File: src/rtl/note_seq_simple.sv
// Pattern step sequencer: plays a small note/rest pattern at a programmable tempo.
// It drives the note period address, the note valid strobe and the metronome click.
module note_seq_simple #(
  parameter int nbit_freq_adx = 7,
  parameter int nbit_bar      = 4,
  parameter int nbit_tick     = 20
) (
  input  logic                     clk,
  input  logic                     rstn,
  input  logic                     start,
  input  logic                     stop,
  input  logic [nbit_tick-1:0]     tempo_thr,
  input  logic [nbit_tick-1:0]     gate_thr,
  input  logic [nbit_bar-1:0]      last_step,
  input  logic                     click_on,
  input  logic                     pat_we,
  input  logic [nbit_bar-1:0]      pat_wadx,
  input  logic [nbit_freq_adx:0]   pat_wdata,
  output logic [nbit_freq_adx-1:0] per_adx_out,
  output logic                     per_adx_valid_out,
  output logic                     click_en_out,
  output logic [nbit_bar-1:0]      step_out,
  output logic                     bar_pulse,
  output logic                     busy
);

  typedef enum logic [1:0] {IDLE, PLAY, DRAIN} state_t;

  localparam int DEPTH = 2 ** nbit_bar;

  state_t                          state, state_nxt;
  logic [nbit_tick-1:0]            tick, thr;
  logic [nbit_bar-1:0]             step;
  logic [DEPTH-1:0][nbit_freq_adx:0] mem;
  logic [nbit_freq_adx:0]          note_lat, note_cur;
  logic                            tc, wrap, active, go, in_gate;

  assign thr     = (tempo_thr < nbit_tick'(2)) ? nbit_tick'(2) : tempo_thr;
  // >= rather than == so a tempo drop below the current tick still ends the step
  assign tc      = tick >= (thr - nbit_tick'(1));
  assign wrap    = step >= last_step;
  assign active  = state != IDLE;
  assign go      = (state == IDLE) && start && !stop;
  assign in_gate = tick < gate_thr;
  // tick 0 reads the memory directly; later ticks replay the latched copy
  assign note_cur = (tick == '0) ? mem[step] : note_lat;

  always_ff @(posedge clk or negedge rstn) begin
    if (!rstn) state <= IDLE;
    else       state <= state_nxt;
  end

  always_comb begin
    state_nxt = state;
    case (state)
      IDLE:    if (start && !stop) state_nxt = PLAY;
      // a stop seen on the terminal tick ends playback at this step boundary
      PLAY:    if (stop) state_nxt = tc ? IDLE : DRAIN;
      DRAIN:   if (tc) state_nxt = IDLE;
      default: state_nxt = IDLE;
    endcase
  end

  always_ff @(posedge clk or negedge rstn) begin
    if (!rstn) begin
      tick <= '0;
      step <= '0;
    end else if (!active || go) begin
      tick <= '0;
      step <= '0;
    end else if (tc) begin
      tick <= '0;
      step <= (wrap || state_nxt == IDLE) ? '0 : step + nbit_bar'(1);
    end else begin
      tick <= tick + nbit_tick'(1);
    end
  end

  always_ff @(posedge clk or negedge rstn) begin
    if (!rstn)        mem <= '0;
    else if (pat_we)  mem[pat_wadx] <= pat_wdata;
  end

  always_ff @(posedge clk or negedge rstn) begin
    if (!rstn)                        note_lat <= '0;
    else if (active && tick == '0)    note_lat <= mem[step];
  end

  always_ff @(posedge clk or negedge rstn) begin
    if (!rstn) begin
      per_adx_out       <= '0;
      per_adx_valid_out <= 1'b0;
      click_en_out      <= 1'b0;
      step_out          <= '0;
      bar_pulse         <= 1'b0;
      busy              <= 1'b0;
    end else begin
      per_adx_out       <= active ? note_cur[nbit_freq_adx-1:0] : '0;
      per_adx_valid_out <= active & note_cur[nbit_freq_adx] & in_gate;
      click_en_out      <= active & click_on & (step[1:0] == 2'b00) & in_gate;
      step_out          <= step;
      bar_pulse         <= active & tc & wrap;
      busy              <= active;
    end
  end

endmodule

File: config.mk
export PLATFORM = ihp-sg13g2
export DESIGN_NAME = note_seq_simple
export DESIGN_NICKNAME = d
export VERILOG_FILES = /design/src/rtl/note_seq_simple.sv
export SDC_FILE = /design/constraint.sdc
export NUM_CORES = 1
export LEC_CHECK = 0
export ABC_AREA = 1
export BUFFER_PORTS_ARGS = -buffer_cell sg13g2_buf_4
export CELL_PAD_IN_SITES_DETAIL_PLACEMENT = 1
export CELL_PAD_IN_SITES_GLOBAL_PLACEMENT = 1
export CORE_MARGIN = 17
export CORE_UTILIZATION = 47
export DETAILED_ROUTE_END_ITERATION = 8
export GPL_TIMING_DRIVEN = 0
export PLACE_DENSITY_LB_ADDON = 0.3
export SKIP_CTS_REPAIR_TIMING = 1
export SYNTH_ARGS = -nofsm -noshare
export SYNTH_HDL_FRONTEND = slang
export SYNTH_SLANG_ARGS = --single-unit
File: constraint.sdc
create_clock -name clk -period 3.3 [get_ports clk]
set_clock_uncertainty 0.2 [all_clocks]
set_input_delay 0.165 -clock clk [delete_from_list [all_inputs] [get_ports clk]]
set_output_delay 0.165 -clock clk [all_outputs]
set_load 0.005 [all_outputs]
* Yosys cells after proc, flatten, opt, wreduce, memory -nomap -nowiden
Index checks and enable logic that the tools add are counted.
** Storage, ports and cells
- Flip-flop bits (word level) :: 177
- Input port bits :: 62
- Output and inout bits :: 15
- Word-level logic and storage cells :: 78
** Operators by class
- $add $sub $neg :: 3
- $lt $le $gt $ge :: 7
- Equality and inequality tests :: 2
- Mux-type cells :: 18
- Bitwise operators :: 7
- Reduce and logical (&&, ||, !) cells :: 15
** Operators with widths (count)
- 128-bit bitwise mux :: 1
- 20-bit 2-to-1 mux :: 3
- 8-bit binary-select mux with 4-bit select :: 1
- 8-bit demux with 4-bit select :: 1
- 8-bit 2-to-1 mux :: 3
- 20-bit by 1-bit adder with 20-bit output, second input constant :: 1
- 20-bit greater-or-equal comparator :: 1
- 20-bit zero test :: 1
- 20-bit by 2-bit less-than comparator with 1-bit output, second input constant :: 1
- 20-bit less-than comparator :: 1
- 20-bit by 1-bit subtractor with 20-bit output, second input constant :: 1
- 4-bit 2-to-1 mux :: 3
- 4-bit by 5-bit less-than comparator with 1-bit output, second input constant :: 2
- 2-bit 2-to-1 mux :: 4
- 1-bit AND :: 7
- 7-bit 2-to-1 mux :: 1
- 2-bit zero test :: 3
- 2-bit case mux with 3 select lines :: 1
- 1-bit logical AND :: 5
- 4-bit by 1-bit adder with 4-bit output, second input constant :: 1
- 4-bit by 1-bit greater-or-equal comparator with 1-bit output, second input constant :: 1
- 4-bit greater-or-equal comparator :: 1
- 2-bit nonzero test :: 2
- 2-bit by 1-bit equality test with 1-bit output, second input constant :: 1
- 3 further kinds :: 5

* Longest topological paths before layout
- Word-level depth :: 12
- Depth in mapped cells :: 35
- Mapped depth without buffers :: 34

* Least setup slack after synthesis
No wires, ideal clock.
- Path kind :: reg-to-reg
- Start point :: register tick[1]
- End point :: register tick[19]
- Library setup time :: 122 ps
- Data arrival time :: 2026 ps
- Required time :: 2978 ps
- Path slack :: 952 ps
- Cell stages (with the launch flop) :: 35
- Path buffers :: 0
- Cells stage by stage :: dfrbpq_1 nand2_2 nor2_2 inv_2 nor2_2 inv_2 nor2_2 inv_2 nor2_2 inv_2 nor2_2 inv_2 nor2_2 inv_2 nor2_2 inv_2 nor2_2 inv_2 nor2_2 inv_2 nor2_2 inv_2 nor2_2 inv_2 nor2_2 inv_2 nor2_2 inv_2 nor2_2 inv_2 nor2_2 inv_2 nor3_2 xnor2_1 nor2_1
** Between the ends
- Cells in the longest elaborated chain, start to end :: 3
- Elaborated cells between the ends (all ways) :: 4
- Classes of those cells :: 1 x add/sub; 1 x order compare; 2 x mux
** Ends and longest elaborated chain
- from (decl) :: line 32 : logic [nbit_tick-1:0] tick, thr;
- from (signal assigned) :: line 75 : tick <= tick + nbit_tick'(1);
- 20-bit by 1-bit adder with 20-bit output or 20-bit greater-or-equal comparator (tied branches) :: line 75, 40
- 20-bit 2-to-1 mux * :: line 71 : end else if (tc) begin
- 20-bit 2-to-1 mux * :: line 68 : end else if (!active || go) begin
Mark *: on every way between the ends. The rest lies on a longest branch, timed or not.
A chain may end at the register's enable or synchronous reset.

* Worst setup path in the final report
Same ends and word-level chain as after synthesis.

==> out/results.ini <==
[run_status]
status = finished with violations
failed_checks = max-fanout violations

[route]
routedWlPerCell_um = 32.5
first_pass_iters = 5
drt_iter0_markers = 568
dr_wl_metal3_um = 17100
wl_metal2_um = 22800
drt-total-wl_um = 41900
wl_metal4_um = 1870
drc_errors = 0
antenna_left = 0
num_vias = 8391
viasPerCell = 6.51

[timing]
fmax_mhz = 358
fin_ws_ns = 0.509
whs_ns = 0.00640
hold_viol = 0
fin_crit_sh_pct = 84.6
setup_violations = 0
fanout_violations = 1
fin_tns_setup_ns = 0
slew_headroom_pct = 84.2
finalCriticalPeriod_ns = 2.79
worstMarginPinSlew_ns = 0.397
slew_viol_final = 0
rsz0062_at_grt = no

[synth]
synth_top_cells_by_count = nand2_1 (231), dfrbpq_1 (177), o21ai_1 (137)
synth_most_common_cell = nand2_1
synth_area_mm2 = 0.0160
yosysTopAreaCellShare_pct = 54.2
synth_ff_type = dfrbpq_1
synth-seq-cells = 177
netlist_top_cells_area = dfrbpq_1 (54%), nand2_1 (10%), o21ai_1 (7.8%)
syn_nets = 1114
yosysSeqAreaShare_pct = 54.2
avgSynthCellArea_um2 = 15.2
ys_warn_count = 1
yosys.cell_types.count = 29
synth.largest_area_cell = dfrbpq_1
syn_inst = 1052

[placement]
portBuffers = 76
gp_congestion = 0.481
post-dp-hpwl_um = 31800
dp_slack_ns = 0.368

[worst_setup_path]
cp.required_ns = 3.36
end_kind = flip-flop
critPathMaxStageDelay_ns = 0.24
worstPathMaxFanout = 5
critPathKind = reg2reg
slowest_stage = dfrbpq_1
arrival_ns = 2.85
startpoint_type = flip-flop

[global_route]
grt_max_degree = 17
grt_overflow = 0
grt_first_pass_wirelength_um = 63900
grt_pass1_vias = 8671
antenna_found_initial = 0
grt_usage_pct = 11.7

[run]
maxCapViolCount = 0

[clocking]
cts.sinks = 177
clk_latency_ns = 0.38
cts_root_buffer = buf_8
clk_pin_slew_worst_paths_ns = 0.03
cts_made_buffers = 49
cts_tree = done
h-tree-depth = 5
clk_path_buf_depth = 3

[die]
die_w_um = 218
start_util_pct = 47.9
die_area_mm2 = 0.0477
num_rows = 48
die_y_um = 218
taps = 0
core_area_mm2 = 0.0334
io_pins = 77

[min_path]
hold_path_class = reg2reg

[cells_and_area]
drive_gt1_share_pct = 13.0
nets = 1338
synthToLayoutAreaGrowth_pct = 22.4
diodes = 0

[power_and_ir_drop]
p_leak_nw = 864
power_density_mw_per_mm2 = 360
ir_worst_vdd_mv = 7.17

-- critical path, delay by kind of cell (launching register included) --
kind	cells	cell delay (ns)
XOR/XNOR	1	0.12
buffers and inverters	15	0.62
flip-flops	1	0.24
AND/OR/NAND/NOR	18	1.48
-- cell usage in the layout, fill, tap and decap left out, types with 4 or more instances in the layout --
cell | synthesis | layout
a221oi_1 | 14 | 14
buf_8 | 1 | 34
inv_1 | 73 | 88
nand2_1 | 231 | 231
inv_2 | 16 | 16
nand4_1 | 10 | 10
nor2_2 | 16 | 16
nor3_1 | 27 | 27
nor2b_1 | 13 | 13
dlygate4sd3_1 | 0 | 20
dfrbpq_1 | 177 | 177
nand2b_1 | 9 | 9
a21oi_1 | 55 | 55
buf_1 | 51 | 128
xnor2_1 | 9 | 9
buf_16 | 0 | 16
and2_1 | 4 | 4
and3_1 | 7 | 7
nand3_1 | 44 | 44
a22oi_1 | 46 | 46
nor4_1 | 4 | 4
buf_4 | 0 | 76
o21ai_1 | 137 | 137
nor2_1 | 93 | 93
-- state kept, by name, summed over array words and instances (netlist names) --
signal             count
note_lat               8
click_en_out           1
per_adx_out            7
busy                   1
mem                  128
bar_pulse              1
step                   4
per_adx_valid_out      1
state                  2
step_out               4
tick                  20
-- worst paths after layout --
kind,start,slack [ns],end,depth (start not counted)
hold reg to reg,step[0],0.006,step_out[0],0
min in group asynchronous,rstn,0.14,mem[26],3
setup / recovery,tick[1],0.51,tick[19],34
setup reg to reg,tick[1],0.51,tick[19],34
hold / removal,step[0],0.006,step_out[0],0
max in group asynchronous,rstn,2.16,note_lat[6],5
-- metrics by stage --
step | utilization, % | cell area (um2) | total power [mW] | std cells
finish | 58.7 | 19600 | 7.03 | 1289
global route | 58.7 | 19600 | 7.29 | 1289
CTS | 57.7 | 19200 | 7.00 | 1269
detailed placement | 52.9 | 17700 | 4.83 | 1205
global placement | 51.3 | 17100 | 4.72 | 1128
floorplan | - | 16000 | 4.25 | 1052
-- per-layer routing --
metal   GRT usage (%)  share of wire (%)  vias to the layer above
Metal1              -                  -                     4141
Metal2           31.0                 55                     3997
Metal3           17.1                 41                      241
Metal4          0.249                4.5                       12
Metal5              0               0.21                        -
-- layout make-up --
type                            count  area, um2
Multi-Input combinational cell    731       6390
Clock inverter                     15       81.6
Buffer                             55        421
Clock buffer                       49       1500
Inverter                           89        513
Sequential cell                   177       8670
Fill cell                        2212      13800
Timing Repair Buffer              173       1990
-- kinds of logic after synthesis --
group,share of synthesized area (%)
compound gates,15.4
xor+xnor,0.999
buf+inv,5.84
flops,54.2
simple gates,23.6
-- report_power, final --
| part | internal [mW] | switching (mW) |
|---|---|---|
| clock | 1.45 | 0.710 |
| sequential | 3.49 | 0.150 |
| combinational | 0.433 | 0.800 |
Power figures use the tool's default switching activity.
